This run uses the ASAP7 PDK with modified .lib files. The gates' delay, capacitance and power values were changed, so the results differ from those of the original ASAP7. The other PDK files (.lef, .gds, wire RC) are unchanged.

### config.mk
export PLATFORM = asap7
export DESIGN_NAME = fetch_branch_predictor
export DESIGN_NICKNAME = d
export VERILOG_FILES = /design/src/rtl/fetch_branch_predictor.sv
export SDC_FILE = /design/constraint.sdc
export NUM_CORES = 1
export LEC_CHECK = 0
export BUFFER_PORTS_ARGS = -buffer_cell BUFx2_ASAP7_75t_R
export CORE_ASPECT_RATIO = 1.5
export CORE_MARGIN = 2.5
export CORE_UTILIZATION = 65
export CORNER = WC
export DETAILED_ROUTE_END_ITERATION = 6
export PLACE_DENSITY = 0.88
export SYNTH_ARGS = -nofsm -noshare
export SYNTH_HDL_FRONTEND = slang
export SYNTH_SLANG_ARGS = --single-unit
export WC_NLDM_LIB_FILES = /design/modified/asap7sc7p5t_AO_RVT_SS_nldm_211120.lib /design/modified/asap7sc7p5t_INVBUF_RVT_SS_nldm_220122.lib /design/modified/asap7sc7p5t_OA_RVT_SS_nldm_211120.lib /design/modified/asap7sc7p5t_SIMPLE_RVT_SS_nldm_211120.lib /design/modified/asap7sc7p5t_SEQ_RVT_SS_nldm_220123.lib
### constraint.sdc
# times in ps, capacitances in fF
create_clock -name clk -period 2000 [get_ports clk]
set_clock_uncertainty 15 [all_clocks]
set_input_delay 200 -clock clk [delete_from_list [all_inputs] [get_ports clk]]
set_output_delay 200 -clock clk [all_outputs]
set_load 1 [all_outputs]
### src/rtl/fetch_branch_predictor.sv
`default_nettype none
// ============================================================================
// Module      : fetch_branch_predictor
// Description : Dual-issue fetch PC generator with a 2-bit saturating-counter
//               branch history table (BHT). Predicts the next fetch PC for
//               the instruction pair at pc_o. Trains the BHT from branches
//               resolved in execute. Redirects fetch on a mispredict and
//               keeps statistics on resolved branches and mispredicts.
// Ports       : clk, rst_n              clock / async active-low reset
//               stall_i                 hold pc_o (a redirect still wins)
//               branch_en_i, imm_i      pre-decoder info per fetch slot
//               upd_*_i                 resolved-branch feedback from execute
//               pc_o, pred_taken_o      fetch PC and per-slot prediction
//               flush_o                 registered kill of fetch/decode
//               br_cnt_o, mispred_cnt_o saturating statistics counters
// Revision    : 1.0  initial release
// ============================================================================
module fetch_branch_predictor #(
    parameter int          BHT_ENTRIES = 64,
    parameter logic [31:0] RESET_PC    = 32'h0000_0000
) (
    input  logic             clk,
    input  logic             rst_n,
    input  logic             stall_i,
    input  logic [1:0]       branch_en_i,
    input  logic [1:0][31:0] imm_i,
    input  logic             upd_valid_i,
    input  logic [31:0]      upd_pc_i,
    input  logic             upd_taken_i,
    input  logic             upd_mispred_i,
    input  logic [31:0]      upd_target_i,
    output logic [31:0]      pc_o,
    output logic [1:0]       pred_taken_o,
    output logic             flush_o,
    output logic [31:0]      br_cnt_o,
    output logic [31:0]      mispred_cnt_o
);

    localparam int IDX = $clog2(BHT_ENTRIES);

    logic [31:0]    r_pc;
    logic [1:0]     r_bht [BHT_ENTRIES];
    logic           r_flush;
    logic [31:0]    r_br_cnt;
    logic [31:0]    r_mispred_cnt;

    logic [31:0]    w_pc1;
    logic [IDX-1:0] w_idx0;
    logic [IDX-1:0] w_idx1;
    logic [IDX-1:0] w_upd_idx;
    logic [1:0]     w_pred;
    logic           w_redirect;
    logic [31:0]    w_next_pc;
    logic [1:0]     w_cnt_cur;
    logic [1:0]     w_cnt_next;

    // Only the index bits of the update PC address the table.
    logic           w_unused_upd_pc;
    assign w_unused_upd_pc = ^{upd_pc_i[31:IDX+2], upd_pc_i[1:0]};

    // ------------------------------------------------------------------------
    // Lookup: both slots read the table combinationally. A write issued in
    // the same cycle is not bypassed; it becomes visible after the edge.
    // ------------------------------------------------------------------------
    assign w_pc1  = r_pc + 32'd4;
    assign w_idx0 = r_pc[IDX+1:2];
    assign w_idx1 = w_pc1[IDX+1:2];

    assign w_pred[0] = branch_en_i[0] & r_bht[w_idx0][1];
    assign w_pred[1] = branch_en_i[1] & r_bht[w_idx1][1];

    // A mispredict only counts when it comes with a valid update.
    assign w_redirect = upd_valid_i & upd_mispred_i;

    // ------------------------------------------------------------------------
    // Next-PC selection. The redirect overrides a stall. A taken slot 0
    // makes slot 1 dead, so slot 0 is checked first.
    // ------------------------------------------------------------------------
    always_comb begin
        w_next_pc = r_pc + 32'd8;
        if (w_redirect) begin
            w_next_pc = upd_target_i;
        end else if (stall_i) begin
            w_next_pc = r_pc;
        end else if (w_pred[0]) begin
            w_next_pc = r_pc + imm_i[0];
        end else if (w_pred[1]) begin
            w_next_pc = w_pc1 + imm_i[1];
        end
    end

    // ------------------------------------------------------------------------
    // Training: the 2-bit counter saturates in both directions.
    // ------------------------------------------------------------------------
    assign w_upd_idx = upd_pc_i[IDX+1:2];
    assign w_cnt_cur = r_bht[w_upd_idx];

    always_comb begin
        w_cnt_next = w_cnt_cur;
        if (upd_taken_i) begin
            if (w_cnt_cur != 2'b11) begin
                w_cnt_next = w_cnt_cur + 2'b01;
            end
        end else begin
            if (w_cnt_cur != 2'b00) begin
                w_cnt_next = w_cnt_cur - 2'b01;
            end
        end
    end

    // ------------------------------------------------------------------------
    // State registers
    // ------------------------------------------------------------------------
    always_ff @(posedge clk or negedge rst_n) begin
        if (!rst_n) begin
            r_pc          <= RESET_PC;
            r_flush       <= 1'b0;
            r_br_cnt      <= 32'd0;
            r_mispred_cnt <= 32'd0;
            for (int i = 0; i < BHT_ENTRIES; i++) begin
                r_bht[i] <= 2'b01;
            end
        end else begin
            r_pc    <= w_next_pc;
            r_flush <= w_redirect;
            if (upd_valid_i) begin
                r_bht[w_upd_idx] <= w_cnt_next;
                if (r_br_cnt != 32'hFFFF_FFFF) begin
                    r_br_cnt <= r_br_cnt + 32'd1;
                end
            end
            if (w_redirect && (r_mispred_cnt != 32'hFFFF_FFFF)) begin
                r_mispred_cnt <= r_mispred_cnt + 32'd1;
            end
        end
    end

    assign pc_o          = r_pc;
    assign pred_taken_o  = w_pred;
    assign flush_o       = r_flush;
    assign br_cnt_o      = r_br_cnt;
    assign mispred_cnt_o = r_mispred_cnt;

endmodule
`default_nettype wire

### asap7_excerpts/config.mk
# From asap7/config.mk (excerpt)
# The design's config.mk overrides what is set with ?=.
export DONT_USE_CELLS          = *x1p*_ASAP7* *xp*_ASAP7*
export DONT_USE_CELLS          += SDF* ICG*
export IO_PLACER_H             ?= M4
export IO_PLACER_V             ?= M5
export PLACE_DENSITY ?= 0.60
export MIN_ROUTING_LAYER       ?= M2
export MIN_CLK_ROUTING_LAYER   ?= M4
export MAX_ROUTING_LAYER       ?= M7
### asap7_excerpts/tech.lef
# From asap7/lef/asap7_tech_1x_201209.lef (excerpt)
LAYER M2
  TYPE ROUTING ;
  DIRECTION HORIZONTAL ;
  WIDTH 0.018 ;
  PITCH 0.045 0.036 ;
END M2
LAYER M3
  TYPE ROUTING ;
  DIRECTION VERTICAL ;
  PITCH 0.036 ;
  WIDTH 0.018 ;
END M3
LAYER M4
  TYPE ROUTING ;
  DIRECTION HORIZONTAL ;
  PITCH 0.048 ;
  WIDTH 0.024 ;
END M4
LAYER M5
  TYPE ROUTING ;
  DIRECTION VERTICAL ;
  PITCH 0.048 ;
  WIDTH 0.024 ;
END M5
LAYER M6
  TYPE ROUTING ;
  DIRECTION HORIZONTAL ;
  PITCH 0.064 ;
  WIDTH 0.032 ;
END M6
LAYER M7
  TYPE ROUTING ;
  DIRECTION VERTICAL ;
  PITCH 0.064 ;
  WIDTH 0.032 ;
  TYPE ROUTING ;
  DIRECTION VERTICAL ;
END M7
# From asap7/lef/asap7sc7p5t_28_R_1x_220121a.lef (excerpt)
SITE asap7sc7p5t
  CLASS CORE ;
  SIZE 0.054 BY 0.270 ;
END asap7sc7p5t
### asap7_excerpts/setRC.tcl
# From asap7/setRC.tcl (excerpt)
# Resistance in kohm and capacitance in fF, per um of wire. Final timing uses extracted values instead.
set_layer_rc -layer M2 -resistance 4.62311E-02 -capacitance 1.84542E-01
set_layer_rc -layer M3 -resistance 3.63251E-02 -capacitance 1.53955E-01
set_layer_rc -layer M4 -resistance 2.03083E-02 -capacitance 1.89434E-01
set_layer_rc -layer M5 -resistance 1.93005E-02 -capacitance 1.71593E-01
set_layer_rc -layer M6 -resistance 1.18619E-02 -capacitance 1.76146E-01
set_layer_rc -layer M7 -resistance 1.25311E-02 -capacitance 1.47030E-01
set_wire_rc -signal -resistance 3.23151E-02 -capacitance 1.73323E-01
set_wire_rc -clock -resistance 5.13971E-02 -capacitance 1.44549E-01
### asap7_excerpts/modified/cells.lib
/* modified .lib: these are not the original PDK's values */
/* Excerpt of the modified library that the flow read. Cells: for some kinds of gate, the type with
   the most total area after synthesis (run 1). It also covers part of the worst setup path after
   synthesis (run 1). Some of that path's arcs have their delay table, with only the index points
   near the path's slews and loads. Further tables are examples, with their first few index points
   only. Units and nominal conditions, the same in each file, are given once. Other cells,
   attributes and tables are omitted. */
/* /design/modified/asap7sc7p5t_AO_RVT_SS_nldm_211120.lib (modified) */
library (asap7sc7p5t_AO_RVT_SS_nldm_211120) {
  delay_model : table_lookup;
  capacitive_load_unit (1,ff);
  leakage_power_unit : "1pW";
  time_unit : "1ps";
  voltage_unit : "1V";
  nom_voltage : 0.63;
  lu_table_template (delay_template_7x7_x1) {
    variable_1 : input_net_transition;
    variable_2 : total_output_net_capacitance;
  }
  power_lut_template (power_template_7x7_x1) {
    variable_1 : input_transition_time;
    variable_2 : total_output_net_capacitance;
  }
  cell (AO21x1_ASAP7_75t_R) {
    area : 0.08748;
    leakage_power () {
      value : 1404.1;
    }
    pin (Y) {
      direction : output;
      function : "(A1 * A2) + (B)";
      timing () {
        related_pin : "A1";
        timing_sense : positive_unate;
        timing_type : combinational;
        cell_rise (delay_template_7x7_x1) {
          index_1 ("5, 10");
          index_2 ("0.72, 1.44");
          values ( \
            "23.0586, 27.9653", \
            "24.2386, 29.1482" \
          );
        }
      }
      internal_power () {
        related_pin : "B";
        when : "(!A1 * !A2)";
        rise_power (power_template_7x7_x1) {
          index_1 ("5, 10, 20");
          index_2 ("0.72, 1.44");
          values ( \
            "0.112292, 0.115975", \
            "0.109039, 0.112865", \
            "0.103058, 0.106444" \
          );
        }
      }
    }
    pin (A1) {
      direction : input;
      capacitance : 0.586537;
      rise_capacitance : 0.586537;
      fall_capacitance : 0.578048;
    }
    pin (A2) {
      direction : input;
      capacitance : 0.602207;
      rise_capacitance : 0.601936;
      fall_capacitance : 0.602207;
    }
    pin (B) {
      direction : input;
      capacitance : 0.603221;
      rise_capacitance : 0.598889;
      fall_capacitance : 0.603221;
    }
  }
}
/* /design/modified/asap7sc7p5t_INVBUF_RVT_SS_nldm_220122.lib (modified) */
library (asap7sc7p5t_INVBUF_RVT_SS_nldm_211120) {
  lu_table_template (delay_template_7x7_x1) {
    variable_1 : input_net_transition;
    variable_2 : total_output_net_capacitance;
  }
  cell (BUFx2_ASAP7_75t_R) {
    area : 0.0729;
    leakage_power () {
      value : 1716.17;
    }
    pin (Y) {
      direction : output;
      function : "A";
      timing () {
        related_pin : "A";
        timing_sense : positive_unate;
        timing_type : combinational;
        cell_rise (delay_template_7x7_x1) {
          index_1 ("5, 10, 20");
          index_2 ("1.44, 2.88");
          values ( \
            "25.3834, 30.893", \
            "27.3564, 32.8906", \
            "31.0929, 36.5772" \
          );
        }
      }
    }
    pin (A) {
      direction : input;
      capacitance : 0.52676;
      rise_capacitance : 0.52676;
      fall_capacitance : 0.52663;
    }
  }
  cell (INVx1_ASAP7_75t_R) {
    area : 0.04374;
    leakage_power () {
      value : 728.373;
    }
    pin (Y) {
      direction : output;
      function : "!A";
      timing () {
        related_pin : "A";
        timing_sense : negative_unate;
        timing_type : combinational;
        cell_rise (delay_template_7x7_x1) {
          index_1 ("5, 10, 20");
          index_2 ("0.72, 1.44");
          values ( \
            "11.029, 16.2319", \
            "12.9931, 18.2319", \
            "16.8831, 22.232" \
          );
        }
      }
    }
    pin (A) {
      direction : input;
      capacitance : 0.665581;
      rise_capacitance : 0.665581;
      fall_capacitance : 0.664829;
    }
  }
}
/* /design/modified/asap7sc7p5t_OA_RVT_SS_nldm_211120.lib (modified) */
library (asap7sc7p5t_OA_RVT_SS_nldm_211120) {
  lu_table_template (delay_template_7x7_x1) {
    variable_1 : input_net_transition;
    variable_2 : total_output_net_capacitance;
  }
  cell (OA211x2_ASAP7_75t_R) {
    area : 0.11664;
    leakage_power () {
      value : 3569.1;
    }
    pin (Y) {
      direction : output;
      function : "(A1 * B * C) + (A2 * B * C)";
      timing () {
        related_pin : "A1";
        timing_sense : positive_unate;
        timing_type : combinational;
        cell_rise (delay_template_7x7_x1) {
          index_1 ("5, 10");
          index_2 ("1.44, 2.88");
          values ( \
            "41.6173, 48.7942", \
            "43.1435, 50.3029" \
          );
        }
      }
    }
    pin (A1) {
      direction : input;
      capacitance : 0.502295;
      rise_capacitance : 0.49956;
      fall_capacitance : 0.502295;
    }
    pin (A2) {
      direction : input;
      capacitance : 0.534357;
      rise_capacitance : 0.534357;
      fall_capacitance : 0.533858;
    }
    pin (B) {
      direction : input;
      capacitance : 0.405086;
      rise_capacitance : 0.405086;
      fall_capacitance : 0.399528;
    }
    pin (C) {
      direction : input;
      capacitance : 0.416423;
      rise_capacitance : 0.416423;
      fall_capacitance : 0.408779;
    }
  }
}
/* /design/modified/asap7sc7p5t_SIMPLE_RVT_SS_nldm_211120.lib (modified) */
library (asap7sc7p5t_SIMPLE_RVT_SS_nldm_211120) {
  lu_table_template (delay_template_7x7_x1) {
    variable_1 : input_net_transition;
    variable_2 : total_output_net_capacitance;
  }
  power_lut_template (power_template_7x7_x1) {
    variable_1 : input_transition_time;
    variable_2 : total_output_net_capacitance;
  }
  cell (AND2x2_ASAP7_75t_R) {
    area : 0.08748;
    leakage_power () {
      value : 1806.77;
    }
    pin (Y) {
      direction : output;
      function : "(A * B)";
      timing () {
        related_pin : "A";
        timing_sense : positive_unate;
        timing_type : combinational;
        cell_rise (delay_template_7x7_x1) {
          index_1 ("5, 10, 20");
          index_2 ("1.44, 2.88");
          values ( \
            "37.681, 45.2365", \
            "39.5799, 47.1316", \
            "43.0682, 50.5964" \
          );
        }
      }
    }
    pin (A) {
      direction : input;
      capacitance : 0.487771;
      rise_capacitance : 0.487771;
      fall_capacitance : 0.476498;
    }
    pin (B) {
      direction : input;
      capacitance : 0.534523;
      rise_capacitance : 0.533978;
      fall_capacitance : 0.534523;
    }
  }
  cell (MAJx2_ASAP7_75t_R) {
    area : 0.13122;
    leakage_power () {
      value : 2879;
    }
    pin (Y) {
      direction : output;
      function : "(A * B) + (A * C) + (B * C)";
      timing () {
        related_pin : "A";
        timing_sense : positive_unate;
        timing_type : combinational;
        cell_rise (delay_template_7x7_x1) {
          index_1 ("5, 10");
          index_2 ("1.44, 2.88");
          values ( \
            "31.3929, 37.2235", \
            "32.903, 38.7174" \
          );
        }
      }
    }
    pin (A) {
      direction : input;
      capacitance : 0.60035;
      rise_capacitance : 0.600042;
      fall_capacitance : 0.60035;
    }
    pin (B) {
      direction : input;
      capacitance : 1.12993;
      rise_capacitance : 1.12086;
      fall_capacitance : 1.12993;
    }
    pin (C) {
      direction : input;
      capacitance : 0.953231;
      rise_capacitance : 0.953231;
      fall_capacitance : 0.951387;
    }
  }
  cell (NAND2x1_ASAP7_75t_R) {
    area : 0.08748;
    leakage_power () {
      value : 1274.88;
    }
    pin (Y) {
      direction : output;
      function : "(!A) + (!B)";
      timing () {
        related_pin : "A";
        timing_sense : negative_unate;
        timing_type : combinational;
        cell_rise (delay_template_7x7_x1) {
          index_1 ("20, 40");
          index_2 ("0.72, 1.44");
          values ( \
            "16.461, 20.3478", \
            "21.9083, 26.3597" \
          );
        }
      }
    }
    pin (A) {
      direction : input;
      capacitance : 0.776915;
      rise_capacitance : 0.776915;
      fall_capacitance : 0.749633;
    }
    pin (B) {
      direction : input;
      capacitance : 0.776533;
      rise_capacitance : 0.776456;
      fall_capacitance : 0.776533;
    }
  }
  cell (NOR2x1_ASAP7_75t_R) {
    area : 0.08748;
    leakage_power () {
      value : 1379.58;
    }
    pin (Y) {
      direction : output;
      function : "(!A * !B)";
      timing () {
        related_pin : "A";
        timing_sense : negative_unate;
        timing_type : combinational;
        cell_rise (delay_template_7x7_x1) {
          index_1 ("5, 10");
          index_2 ("0.72, 1.44");
          values ( \
            "17.8492, 23.8013", \
            "19.9383, 25.9346" \
          );
        }
      }
    }
    pin (A) {
      direction : input;
      capacitance : 0.770968;
      rise_capacitance : 0.748735;
      fall_capacitance : 0.770968;
    }
    pin (B) {
      direction : input;
      capacitance : 0.783636;
      rise_capacitance : 0.783636;
      fall_capacitance : 0.782223;
    }
  }
  cell (OR2x2_ASAP7_75t_R) {
    area : 0.08748;
    pin (Y) {
      direction : output;
      function : "(A) + (B)";
      timing () {
        related_pin : "B";
        timing_sense : positive_unate;
        timing_type : combinational;
        cell_fall (delay_template_7x7_x1) {
          index_1 ("40, 80, 160");
          index_2 ("1.44, 2.88");
          values ( \
            "64.4018, 71.8276", \
            "78.5519, 86.3101", \
            "97.2542, 105.45" \
          );
        }
      }
    }
    pin (A) {
      direction : input;
      capacitance : 0.473034;
      rise_capacitance : 0.464643;
      fall_capacitance : 0.473034;
    }
    pin (B) {
      direction : input;
      capacitance : 0.486821;
      rise_capacitance : 0.486821;
      fall_capacitance : 0.485815;
    }
  }
  cell (OR3x1_ASAP7_75t_R) {
    area : 0.08748;
    leakage_power () {
      value : 1646.38;
    }
    pin (Y) {
      direction : output;
      function : "(A) + (B) + (C)";
    }
    pin (A) {
      direction : input;
      capacitance : 0.549179;
      rise_capacitance : 0.549179;
      fall_capacitance : 0.548439;
    }
    pin (B) {
      direction : input;
      capacitance : 0.510903;
      rise_capacitance : 0.504309;
      fall_capacitance : 0.510903;
    }
    pin (C) {
      direction : input;
      capacitance : 0.511424;
      rise_capacitance : 0.50249;
      fall_capacitance : 0.511424;
    }
  }
  cell (OR4x2_ASAP7_75t_R) {
    area : 0.11664;
    pin (Y) {
      direction : output;
      function : "(A) + (B) + (C) + (D)";
      timing () {
        related_pin : "B";
        timing_sense : positive_unate;
        timing_type : combinational;
        cell_fall (delay_template_7x7_x1) {
          index_1 ("40, 80, 160");
          index_2 ("1.44, 2.88");
          values ( \
            "105.751, 116.24", \
            "117.957, 128.402", \
            "137.613, 148.481" \
          );
        }
      }
      timing () {
        related_pin : "D";
        timing_sense : positive_unate;
        timing_type : combinational;
        cell_fall (delay_template_7x7_x1) {
          index_1 ("40, 80, 160");
          index_2 ("1.44, 2.88");
          values ( \
            "109.545, 120.022", \
            "117.798, 128.281", \
            "129.478, 140.421" \
          );
        }
      }
    }
    pin (A) {
      direction : input;
      capacitance : 0.552405;
      rise_capacitance : 0.552405;
      fall_capacitance : 0.549539;
    }
    pin (B) {
      direction : input;
      capacitance : 0.507768;
      rise_capacitance : 0.502004;
      fall_capacitance : 0.507768;
    }
    pin (C) {
      direction : input;
      capacitance : 0.505396;
      rise_capacitance : 0.498599;
      fall_capacitance : 0.505396;
    }
    pin (D) {
      direction : input;
      capacitance : 0.523285;
      rise_capacitance : 0.51394;
      fall_capacitance : 0.523285;
    }
  }
  cell (TIEHIx1_ASAP7_75t_R) {
    area : 0.04374;
    leakage_power () {
      value : 1.01567;
    }
    pin (H) {
      direction : output;
      function : "1";
    }
  }
  cell (XNOR2x2_ASAP7_75t_R) {
    area : 0.16038;
    leakage_power () {
      value : 5411.93;
    }
    pin (Y) {
      direction : output;
      function : "(A * B) + (!A * !B)";
      timing () {
        related_pin : "A";
        timing_sense : positive_unate;
        timing_type : combinational;
        when : "B";
        cell_rise (delay_template_7x7_x1) {
          index_1 ("5, 10, 20");
          index_2 ("1.44, 2.88");
          values ( \
            "28.3588, 33.5924", \
            "29.5357, 34.7712", \
            "31.8553, 37.0812" \
          );
        }
      }
      internal_power () {
        related_pin : "B";
        when : "!A";
        rise_power (power_template_7x7_x1) {
          index_1 ("5, 10, 20");
          index_2 ("1.44, 2.88");
          values ( \
            "0.482018, 0.488895", \
            "0.477608, 0.48434", \
            "0.473257, 0.480028" \
          );
        }
      }
    }
    pin (A) {
      direction : input;
      capacitance : 0.99241;
      rise_capacitance : 0.991515;
      fall_capacitance : 0.99241;
    }
    pin (B) {
      direction : input;
      capacitance : 0.94467;
      rise_capacitance : 0.94467;
      fall_capacitance : 0.851013;
    }
  }
}
/* /design/modified/asap7sc7p5t_SEQ_RVT_SS_nldm_220123.lib (modified) */
library (asap7sc7p5t_SEQ_RVT_SS_nldm_220123) {
  lu_table_template (delay_template_7x7) {
    variable_1 : input_net_transition;
    variable_2 : total_output_net_capacitance;
  }
  power_lut_template (passive_power_template_7x1) {
    variable_1 : input_transition_time;
  }
  cell (DFFASRHQNx1_ASAP7_75t_R) {
    area : 0.37908;
    leakage_power () {
      value : 5486.01;
    }
    pin (QN) {
      direction : output;
      function : "IQN";
      timing () {
        related_pin : "CLK";
        timing_sense : non_unate;
        timing_type : rising_edge;
        cell_fall (delay_template_7x7) {
          index_1 ("5, 10");
          index_2 ("1.44, 2.88, 5.76, 11.52");
          values ( \
            "109.432, 126.751, 151.822, 191.674", \
            "111.693, 129.015, 154.069, 193.965" \
          );
        }
      }
    }
    pin (CLK) {
      direction : input;
      capacitance : 0.48606;
      rise_capacitance : 0.48606;
      fall_capacitance : 0.485404;
      internal_power () {
        when : "(!D * !RESETN * !SETN * !QN)";
        rise_power (passive_power_template_7x1) {
          index_1 ("5, 10");
          values ( \
            "0.265335, 0.26337" \
          );
        }
      }
    }
    pin (D) {
      direction : input;
      capacitance : 0.591148;
      rise_capacitance : 0.591148;
      fall_capacitance : 0.584296;
    }
    pin (RESETN) {
      direction : input;
      capacitance : 0.788508;
      rise_capacitance : 0.788508;
      fall_capacitance : 0.785194;
    }
    pin (SETN) {
      direction : input;
      capacitance : 1.14958;
      rise_capacitance : 1.14958;
      fall_capacitance : 1.14901;
    }
    ff (IQN,IQNN) {
      clear : "!SETN";
      clocked_on : "CLK";
      next_state : "!D";
      preset : "!RESETN";
    }
  }
}
# results with the modified .lib
The excerpt's cells in the synthesized netlist (run 1)
{"lib_cell": "DFFASRHQNx1", "count": 225, "area_um2": 85.293}
{"lib_cell": "XNOR2x2", "count": 138, "area_um2": 22.132}
{"lib_cell": "AO21x1", "count": 242, "area_um2": 21.170}
{"lib_cell": "NAND2x1", "count": 242, "area_um2": 21.170}
{"lib_cell": "OA211x2", "count": 161, "area_um2": 18.779}
{"lib_cell": "BUFx2", "count": 167, "area_um2": 12.174}
{"lib_cell": "INVx1", "count": 259, "area_um2": 11.329}
{"lib_cell": "OR3x1", "count": 117, "area_um2": 10.235}
{"lib_cell": "AND2x2", "count": 105, "area_um2": 9.185}
{"lib_cell": "NOR2x1", "count": 89, "area_um2": 7.786}
{"lib_cell": "OR2x2", "count": 62, "area_um2": 5.424}
{"lib_cell": "MAJx2", "count": 35, "area_um2": 4.593}
{"lib_cell": "OR4x2", "count": 4, "area_um2": 0.467}
{"lib_cell": "TIEHIx1", "count": 1, "area_um2": 0.044}
{"lib_cell": "other types (30)", "count": 622, "area_um2": 75.247}
{"lib_cell": "all cells", "count": 2469, "area_um2": 305.028}

Cell delays on the worst setup path before layout (run 1)
OpenSTA, ideal clock, no wires.
{"block": "synth_launch", "path_type": "flip-flop to flip-flop", "launch_clk_at_ps": 0.0}
{"lib_cell": "DFFASRHQNx1", "pins": "CLK -> QN", "edges": "rise -> fall", "input_slew_ps": 0.0, "fanout": 4, "output_load_fF": 2.98, "cell_delay_ps": 125.3, "t_out_ps": 125.3}
{"lib_cell": "OR4x1", "pins": "C -> Y", "edges": "fall -> fall", "input_slew_ps": 74.5, "fanout": 2, "output_load_fF": 1.24, "cell_delay_ps": 103.4, "t_out_ps": 228.7}
{"lib_cell": "OR5x1", "pins": "E -> Y", "edges": "fall -> fall", "input_slew_ps": 41.4, "fanout": 3, "output_load_fF": 1.79, "cell_delay_ps": 124.1, "t_out_ps": 352.8}
{"lib_cell": "OR4x2", "pins": "B -> Y", "edges": "fall -> fall", "input_slew_ps": 54.6, "fanout": 4, "output_load_fF": 2.44, "cell_delay_ps": 117.5, "t_out_ps": 470.3}
{"lib_cell": "OR4x2", "pins": "D -> Y", "edges": "fall -> fall", "input_slew_ps": 48.2, "fanout": 4, "output_load_fF": 2.32, "cell_delay_ps": 117.6, "t_out_ps": 587.9}
{"lib_cell": "OR5x2", "pins": "E -> Y", "edges": "fall -> fall", "input_slew_ps": 47.4, "fanout": 4, "output_load_fF": 2.77, "cell_delay_ps": 144.9, "t_out_ps": 732.9}
{"lib_cell": "OR5x2", "pins": "E -> Y", "edges": "fall -> fall", "input_slew_ps": 58.2, "fanout": 3, "output_load_fF": 1.86, "cell_delay_ps": 139.6, "t_out_ps": 872.5}
{"lib_cell": "OR2x2", "pins": "B -> Y", "edges": "fall -> fall", "input_slew_ps": 50.4, "fanout": 2, "output_load_fF": 1.11, "cell_delay_ps": 66.4, "t_out_ps": 938.8}
{"lib_cell": "OR3x1", "pins": "C -> Y", "edges": "fall -> fall", "input_slew_ps": 24.7, "fanout": 1, "output_load_fF": 0.75, "cell_delay_ps": 67.8, "t_out_ps": 1006.6}
{"lib_cell": "NAND2x1", "pins": "A -> Y", "edges": "fall -> rise", "input_slew_ps": 30.7, "fanout": 1, "output_load_fF": 0.59, "cell_delay_ps": 18.6, "t_out_ps": 1025.2}
{"block": "synth_path_end", "t_arrival_ps": 1025.2, "required_time_ps": 1941.4, "path_slack_ps": 916.2}

# results with the modified .lib
==> results of run 1 <==
==> state kept, by name, summed over array words and instances (netlist names) <==
name           flops
r_bht            128
br_cnt_o          32
pc_o              32
mispred_cnt_o     32
flush_o            1
==> layer usage <==
metal  GRT usage [%]  vias to the layer above
M1                 -                     9017
M2              24.7                    13800
M3              30.7                     2130
M4              2.64                      287
M5              6.01                        0
M6                 0                        0
M7                 0                        -
==> cell usage in the layout, fill, tap and decap left out, types with 5 or more instances in the layout <==
cell         Yosys  final
AO22x1          12     12
AO32x1          12     12
AO21x1         242    242
AOI22x1          5      5
XOR2x2          29     29
BUFx2          167    253
AOI21x1         24     24
BUFx5            0      6
AOI211x1        19     19
NOR3x1          18     18
AO211x2         10     10
OAI22x1          6      6
OR5x1           16     16
OR4x1           48     48
NOR2x1          89     89
AND2x2         105    105
TIEHIx1          1    225
BUFx16f          0     11
AND4x1           7      7
MAJx2           35     35
XNOR2x2        138    138
NAND3x1          7      7
OA21x2         149    149
INVx1          259    254
OA31x2           6      6
OAI21x1         93     93
OR2x2           62     62
OA211x2        161    161
DFFASRHQNx1    225    225
AO31x2           6      6
INVx2            0      6
NAND2x1        242    242
OR3x1          117    117
AO221x1         39     39
AND3x1          96     96
==> cell families (layout without fill, tap and decap cells) <==
family | count (synthesis) | in the layout
buffers and inverters | 426 | 542
XOR/XNOR | 168 | 168
flip-flops | 225 | 225
AO/OA/AOI/OAI | 794 | 794
other | 1 | 225
adder cells (fa/ha/maj) | 37 | 37
AND/OR/NAND/NOR | 818 | 818
==> worst max-delay path, delay by kind of cell (launching register included) <==
kind	cells	cell delay [ps]
buffers and inverters	6	645
AND/OR/NAND/NOR	4	332
flip-flops	1	105
AO/OA/AOI/OAI	1	25
==> final timing paths <==
path	endpoint	slack, ps
min in group clk	pc_o[26]	80
hold reg to reg	br_cnt_o[31]	96
setup / recovery	pred_taken_o[0]	519
setup reg to reg	pc_o[26]	695
hold / removal	flush_o	58
max in group asynchronous	r_bht[84]	1465
==> layout make-up <==
class / count / area share, %
tie: 225 / 2.96
timing repair buffer: 260 / 5.86
multi-input combinational: 1817 / 58.9
inverter: 259 / 3.42
clock inverter: 6 / 0.241
tap: 194 / 1.70
clock buffer: 17 / 1.30
sequential: 225 / 25.6
==> stage by stage <==
stage,worst slack [ps],hold slack [ps]
2_1_floorplan,916,88.3
3_3_place_gp,705,93.0
3_5_place_dp,698,98.4
4_1_cts,551,64.0
5_1_grt,503,52.0
6_report,519,58.4
==> power breakdown <==
part / internal [mW] / switching [mW]
Sequential: 0.151 / 0.0256
Combinational: 0.331 / 0.277
Clock: 0.0401 / 0.0411
==> impl_metrics.py, run 1 <==
metrics = {
    "synth": {
        "seq_area_frac_synth_pct": 28.0,
        "yosys.area_share.adder_pct": 1.64,
        "async_flop_share_pct": 100,
        "yosys_warnings": 1,
        "syn_avg_cell_area_um2": 0.124,
        "synth_flop_cell": "DFFASRHQNx1",
        "yosys.area.top_type": "DFFASRHQNx1",
        "synth-seq-cells": 225,
        "synth_area_leaders": "DFFASRHQNx1 28%, XNOR2x2 7.3%, AO21x1 6.9%",
        "synthesis.area_um2": 305,
        "synth_xor_xnor_area_share_pct": 8.84,
        "netlist_top_cells_count": "259 x INVx1, 242 x AO21x1, 242 x NAND2x1, 225 x DFFASRHQNx1, 167 x BUFx2",
        "netlist.area_leader.share_pct": 28.0,
        "syn-instance-count": 2469,
        "synth_comb_area_leader": "compound AO/OA/AOI/OAI gates",
        "synth-compound-area-share_pct": 29.2,
        "yosysMostFrequentCell": "INVx1",
        "synth_simple_gate_area_share_pct": 24.6,
        "ys_types": 44,
    },
    "routing": {
        "viasPerCell": 8.39,
        "top_layer": "M5",
        "drc": 0,
        "drt-m2-wl_um": 2130,
        "first_pass_iters": 4,
        "via_count": 25200,
        "ant_nets": 0,
        "avgRoutedWirePerCell_um": 2.76,
        "m4_length_um": 1070,
        "wirelength_um": 8290,
        "drt_iter0_markers": 727,
        "wl_m3_um": 4480,
    },
    "placed_design": {
        "dp.cells": 2980,
        "placed_cell_area_um2": 328,
        "dpl.hpwl_um": 6470,
        "gp_congestion": 0.653,
        "port_buffers": 208,
    },
    "clock_network": {
        "numCtsBuffers": 14,
        "cts_setup_buffers": 0,
        "clkLatencyLatePin_ps": 133,
        "path_clk_slew_ps": 27,
        "ctsHoldBuffers": 0,
        "cts_root_buf": "BUFx8",
        "htreeDepth": 1,
        "cts_buffer_depth": 3,
        "cts_tree": "built",
        "cts_resized": 0,
        "cts_num_sinks": 225,
    },
    "layout": {
        "seqCellArea_um2": 85.3,
        "n_antenna_cell": 0,
        "multiInputGateArea_um2": 196,
        "drive_above_1_share_pct": 35.8,
        "area_growth_pct": 9.18,
        "nets": 2940,
        "utilization_pct": 72.2,
        "instances_no_fill": 3003,
        "fin_area_um2": 333,
        "nFillCells": 2350,
    },
    "critical_path": {
        "path_cells": "BUFx2 -> INVx1 -> OR3x1 -> AND3x1 -> AOI211x1 -> OR4x1 -> AND2x2 -> BUFx2 -> INVx2 -> BUFx2 -> BUFx2",
        "required_ps": 1785,
        "slowest_delay_ps": 159,
        "crit_path_end_kind": "output pin",
        "r2r_cells": 13,
        "r2r-start": "pc_o[4]",
        "cpMostUsedCell": "BUFx2",
        "critPathSlowestCell": "INVx1",
        "cp-start-kind": "flip-flop",
        "path_class": "reg -> out",
        "timing.critical_path.from": "pc_o[4]",
        "cp_max_fo": 27,
        "crit_arrival_ps": 1266,
    },
    "die": {
        "die-area_um2": 715,
        "core_um2": 461,
        "die_w_um": 22.7,
        "num_rows": 97,
        "start_util_pct": 66.2,
        "die_h_um": 31.5,
        "ios": 235,
    },
    "global_route": {
        "grt_max_degree": 129,
        "grt_overflow": 0,
        "grt_pass1_wl_um": 12300,
        "first_global_vias": 22600,
        "grt.total_usage_pct": 13.3,
    },
    "timing": {
        "hold_viol": 0,
        "rsz0062_at_grt": "no",
        "period_share_pct": 74.0,
        "fin_tns_setup_ps": 0,
        "slew_violations": 0,
        "tightest_slew_ps": 276,
        "fin_crit_ps": 1481,
        "relSlewSlack_pct": 13.6,
        "fmax_ghz": 0.675,
        "setup_viol": 0,
    },
    "run": {
        "drv_cap": 0,
    },
    "power": {
        "p_per_area_nw_per_um2": 2610,
        "power_uw": 869,
        "peakVddDrop_uv": 1140,
        "power.leakage_nw": 3900,
    },
    "outcome": {
        "status": "complete, no violations",
    },
    "min_path": {
        "hp-class": "in -> async",
    },
}
(Power assumes the default switching activity.)
==> run 2, diff against run 1 <==
- ABC_AREA: not set -> 1
- CORE_UTILIZATION: 65 -> 61
- PLACE_DENSITY: 0.88 -> 0.83
- clock period: 2000 -> 1420 ps (I/O delays scaled with it)
# results with the modified .lib
==> impl_metrics.py, run 2 <==
metrics = {
    "outcome": {
        "status": "complete, no violations",
    },
    "timing": {
        "period_share_pct": 82.2,
        "hold_viol": 0,
        "fmax_ghz": 0.857,
        "setup_viol": 0,
        "rsz0062_at_grt": "no",
        "tightest_slew_ps": 268,
        "whs_ps": 21.1,
        "fin_crit_ps": 1167,
        "slew_violations": 0,
        "relSlewSlack_pct": 16.3,
        "fin_tns_setup_ps": 0,
    },
    "routing": {
        "first_pass_iters": 5,
        "wirelength_um": 8250,
        "ant_nets": 0,
        "drc": 0,
        "viasPerCell": 7.33,
        "avgRoutedWirePerCell_um": 2.45,
        "via_count": 24600,
        "drt_iter0_markers": 475,
    },
    "synth": {
        "synth_area_leaders": "DFFASRHQNx1 26%, NAND2x1 18%, NOR2x1 7.5%",
        "synth_comb_area_leader": "simple AND/OR/NAND/NOR gates",
        "syn_avg_cell_area_um2": 0.117,
        "ys_types": 39,
        "syn-instance-count": 2780,
        "synth-compound-area-share_pct": 18.8,
        "synthesis.area_um2": 325,
        "yosysMostFrequentCell": "NAND2x1",
        "async_flop_share_pct": 100,
        "seq_area_frac_synth_pct": 26.2,
        "synth_simple_gate_area_share_pct": 37.6,
        "netlist_top_cells_count": "675 x NAND2x1, 428 x INVx1, 279 x NOR2x1, 225 x DFFASRHQNx1, 192 x AO21x1",
        "yosys_warnings": 1,
        "yosys.area_share.adder_pct": 0.731,
        "synth_xor_xnor_area_share_pct": 7.80,
        "netlist.area_leader.share_pct": 26.2,
        "synth-seq-cells": 225,
        "yosys.area.top_type": "DFFASRHQNx1",
        "synth_flop_cell": "DFFASRHQNx1",
    },
    "layout": {
        "n_antenna_cell": 0,
        "top_register": "r_bht",
        "final_cell_mix": "675 x NAND2x1, 425 x INVx1, 279 x NOR2x1",
        "drive_above_1_share_pct": 20.0,
        "nFillCells": 2808,
        "seqCellArea_um2": 85.3,
        "final_common_cell": "NAND2x1",
        "multiInputGateArea_um2": 211,
        "nets": 3289,
        "largest_reg_flops": 128,
        "area_growth_pct": 9.24,
    },
    "global_route": {
        "grt.total_usage_pct": 12.1,
        "busiest_layer": "M3",
        "first_global_vias": 22900,
        "grt_overflow": 0,
        "m4_usage_pct": 2.30,
        "use_m2_pct": 22.8,
        "grt_pass1_wl_um": 12400,
        "use_m3_pct": 28.6,
        "grt_max_degree": 65,
    },
    "clock_network": {
        "htreeDepth": 1,
        "clkLatencyLatePin_ps": 128,
        "path_clk_slew_ps": 26,
        "cts_buffer_depth": 3,
        "numCtsBuffers": 14,
        "cts_root_buf": "BUFx8",
        "cts_tree": "built",
        "cts_setup_buffers": 0,
        "cts_resized": 0,
        "ctsHoldBuffers": 0,
        "cts_num_sinks": 225,
    },
    "critical_path": {
        "cp-start-kind": "flip-flop",
        "critPathSlowestCell": "DFFASRHQNx1",
        "path_class": "reg -> out",
        "r2r_end": "pc_o[27]",
        "crit_arrival_ps": 1010,
        "cp_max_fo": 23,
        "worstSetupEndpoint": "pred_taken_o[0]",
        "r2r_cells": 18,
        "path_cells": "INVx3 -> NAND2x1 -> INVx1 -> BUFx2 -> AO22x1 -> AO221x1 -> NAND2x1 -> AO21x1 -> NAND3x1 -> NAND3x1 -> AOI21x1 -> BUFx3 -> BUFx2",
        "slowest_delay_ps": 182,
        "r2r-start": "pc_o[2]",
        "required_ps": 1263,
        "timing.critical_path.from": "pc_o[2]",
        "reg2reg_setup_slack_ps": 365,
        "crit_path_end_kind": "output pin",
    },
    "die": {
        "core_um2": 523,
        "die-area_um2": 793,
        "start_util_pct": 62.2,
        "die_w_um": 23.8,
        "die_h_um": 33.3,
        "ios": 235,
        "num_rows": 103,
    },
    "power": {
        "p_per_area_nw_per_um2": 3350,
        "power.leakage_nw": 3730,
        "peakVddDrop_uv": 1370,
        "power_mw": 1.19,
    },
    "placed_design": {
        "port_buffers": 208,
        "dpl.hpwl_um": 6760,
        "gp_congestion": 0.635,
    },
    "min_path": {
        "hp-class": "in -> async",
    },
    "run": {
        "drv_cap": 0,
    },
}
==> run 2: cell type report <==
type	instances	share of cell area (%)
Clock inverter	5	0.185
Multi-Input combinational cell	2001	59.4
Clock buffer	17	1.27
Timing Repair Buffer	240	5.04
Tap cell	206	1.69
Inverter	444	5.57
Sequential cell	225	24.0
Tie cell	225	2.77
==> run 2: metal layers <==
layer	wire (um)	vias up
M1	-	9261
M2	2290	13500
M3	4550	1619
M4	909	260
M5	483	6
M6	4	2
M7	10	-
==> run 2: where the power goes <==
part / total (mW) / switching [mW] / internal [mW]
logic: 0.802 / 0.396 / 0.403
clock network: 0.116 / 0.0571 / 0.0589
registers: 0.271 / 0.0459 / 0.224
==> run 2: critical path, delay by kind of cell (launching register included) <==
| kind | cells | cell delay (ps) |
|---|---|---|
| compound gates | 4 | 181 |
| buf+inv | 5 | 409 |
| flops | 1 | 182 |
| simple gates | 4 | 86 |
==> run 2: worst min path at each step <==
stage | start | to | slack, ps | cells after the start
floorplan | rst_n | r_bht[0] | 75 | 0
global placement | br_cnt_o[6] | br_cnt_o[6] | 91 | 1
detailed placement | br_cnt_o[6] | br_cnt_o[6] | 96 | 1
CTS | rst_n | pc_o[30] | 20 | 1
global route | rst_n | pc_o[30] | 17 | 1
finish | rst_n | r_bht[35] | 21 | 1
==> run 2: cells by family after synthesis <==
family	after synthesis
DFF	225
xor gates and xnor gates	158
AOI/OAI and AO/OA	568
buffers and inverters	553
adders and majority gates	17
other	1
and+or+nand+nor	1258
==> run 2: per-stage QoR <==
| stage | utilization [%] | cells | setup slack (ps) | instance area (um^2) |
|---|---|---|---|---|
| 2_1_floorplan | - | 3004 | 685 | 335 |
| 3_3_place_gp | 67.0 | 3341 | 352 | 350 |
| 3_5_place_dp | 67.0 | 3341 | 350 | 350 |
| 4_1_cts | 67.9 | 3363 | 258 | 355 |
| 5_1_grt | 67.9 | 3363 | 217 | 355 |
| 6_report | 67.9 | 3363 | 253 | 355 |
==> run 3, diff against run 2 <==
- clock period: 1420 -> 1160 ps (I/O delays scaled with it)
# results with the modified .lib
==> impl_metrics.py, run 3 (synthesized netlist as in run 2, its figures left out) <==
metrics = {
    "outcome": {
        "status": "complete, no violations",
    },
    "layout": {
        "n_antenna_cell": 0,
        "nets": 3294,
        "final_cell_mix": "675 x NAND2x1, 425 x INVx1, 279 x NOR2x1",
        "multiInputGateArea_um2": 211,
        "area_growth_pct": 9.55,
        "drive_above_1_share_pct": 20.1,
        "final_common_cell": "NAND2x1",
        "top_register": "r_bht",
        "nFillCells": 2832,
        "seqCellArea_um2": 85.3,
        "largest_reg_flops": 128,
    },
    "critical_path": {
        "critPathSlowestCell": "DFFASRHQNx1",
        "path_cells": "NOR2x2 -> BUFx2 -> AO22x1 -> AOI221x1 -> AOI21x1 -> OAI21x1 -> NAND3x1 -> NAND3x1 -> AOI21x1 -> BUFx5 -> BUFx2",
        "cp_max_fo": 31,
        "path_class": "reg -> out",
        "required_ps": 1029,
        "slowest_delay_ps": 196,
        "crit_arrival_ps": 966,
        "crit_buf_inv": 3,
        "timing.critical_path.from": "pc_o[3]",
        "worstSetupEndpoint": "pred_taken_o[1]",
        "r2r-start": "pc_o[3]",
        "reg2reg_setup_slack_ps": 199,
        "crit_family": "buffers and inverters",
        "r2r_cells": 14,
        "crit_path_end_kind": "output pin",
        "r2r_end": "pc_o[1]",
        "crit_cells": 11,
        "cp-start-kind": "flip-flop",
    },
    "power": {
        "pwr-share-clk_pct": 10.1,
        "peakVddDrop_uv": 1660,
        "p_sw_uw": 613,
        "comb_power_share_pct": 67.1,
        "p_per_area_nw_per_um2": 4100,
        "power.leakage_nw": 3750,
        "swShare_pct": 42.0,
        "power_frac_seq_pct": 22.8,
        "p_int_uw": 843,
    },
    "timing": {
        "hold_viol": 0,
        "slew_violations": 0,
        "period_share_pct": 94.6,
        "tightest_slew_ps": 268,
        "rsz0062_at_grt": "no",
        "fmax_ghz": 0.911,
        "relSlewSlack_pct": 16.2,
        "whs_ps": 12.4,
        "setup_viol": 0,
        "fin_crit_ps": 1097,
        "fin_tns_setup_ps": 0,
    },
    "routing": {
        "drt_iter0_markers": 490,
        "drc": 0,
        "via_count": 24500,
        "wirelength_um": 8220,
        "first_pass_iters": 4,
        "ant_nets": 0,
        "viasPerCell": 7.29,
        "avgRoutedWirePerCell_um": 2.44,
    },
    "die": {
        "ios": 235,
        "num_rows": 103,
        "die_h_um": 33.3,
        "start_util_pct": 62.2,
        "core_um2": 523,
        "die_w_um": 23.8,
        "die-area_um2": 793,
    },
    "clock_network": {
        "numCtsBuffers": 15,
        "clkLatencyLatePin_ps": 132,
        "cts_setup_buffers": 0,
        "cts_resized": 0,
        "htreeDepth": 1,
        "ctsHoldBuffers": 1,
        "cts_tree": "built",
        "path_clk_slew_ps": 28,
        "cts_buffer_depth": 3,
        "cts_num_sinks": 225,
        "cts_root_buf": "BUFx8",
    },
    "global_route": {
        "grt.total_usage_pct": 12.1,
        "grt_overflow": 0,
        "grt_pass1_wl_um": 12300,
        "first_global_vias": 22800,
        "grt_max_degree": 70,
    },
    "placed_design": {
        "gp_congestion": 0.634,
        "port_buffers": 208,
        "dpl.hpwl_um": 6730,
    },
    "min_path": {
        "hp-class": "in -> reg",
    },
    "run": {
        "drv_cap": 0,
    },
}
[run 3: cell count changes in the layout (fill, tap and decap cells not counted), sizes merged]
cell	previous run	this run
BUF	257	260
CKINVDC	1	2
INV	448	449
[run 3: cell type report]
cell class	count	share of cell area (%)
Clock buffer	16	1.26
Clock inverter	7	0.332
Inverter	444	5.55
Multi-Input combinational cell	2001	59.3
Sequential cell	225	24.0
Tap cell	206	1.69
Tie cell	225	2.76
Timing Repair Buffer	244	5.17
[run 3: stage by stage]
stage	setup WS, ps	instance area (um^2)	utilization (%)	cells	power [mW]
after floorplan	425	335	-	3004	1.19
after global placement	217	350	67.0	3344	1.30
after detailed placement	211	350	67.0	3344	1.31
after CTS	63.4	356	68.1	3368	1.46
after global routing	31.5	356	68.1	3368	1.51
final	62.7	356	68.1	3368	1.46
[run 3: how the worst min path moves through the flow]
stage	start	endpoint	slack [ps]	cells past startpoint
after floorplan	rst_n	r_bht[0]	49	0
after global placement	br_cnt_o[6]	br_cnt_o[6]	92	1
after detailed placement	br_cnt_o[31]	br_cnt_o[31]	94	1
after CTS	upd_target_i[26]	pc_o[26]	10	3
after global routing	upd_target_i[26]	pc_o[26]	9	3
final	upd_target_i[12]	pc_o[12]	12	3
[run 3: metal layers]
layer | GRT usage (%) | routed length (um)
M5 | 4.24 | 472
M6 | 0 | 0
M3 | 28.6 | 4540
M7 | 0 | 0
M2 | 22.7 | 2280
M4 | 2.40 | 924
[run 3: power by group through the flow]
stage	clock network, mW	registers, mW	logic (mW)
detailed placement	0	0.337	0.975
global placement	0	0.335	0.964
floorplan	0	0.307	0.879
finish	0.148	0.333	0.979
global route	0.155	0.335	1.02
CTS	0.149	0.332	0.978
[run 3: worst min-delay path: stages]
cell and delay [ps]:
BUFx2 28, OAI21x1 24, OAI21x1 17
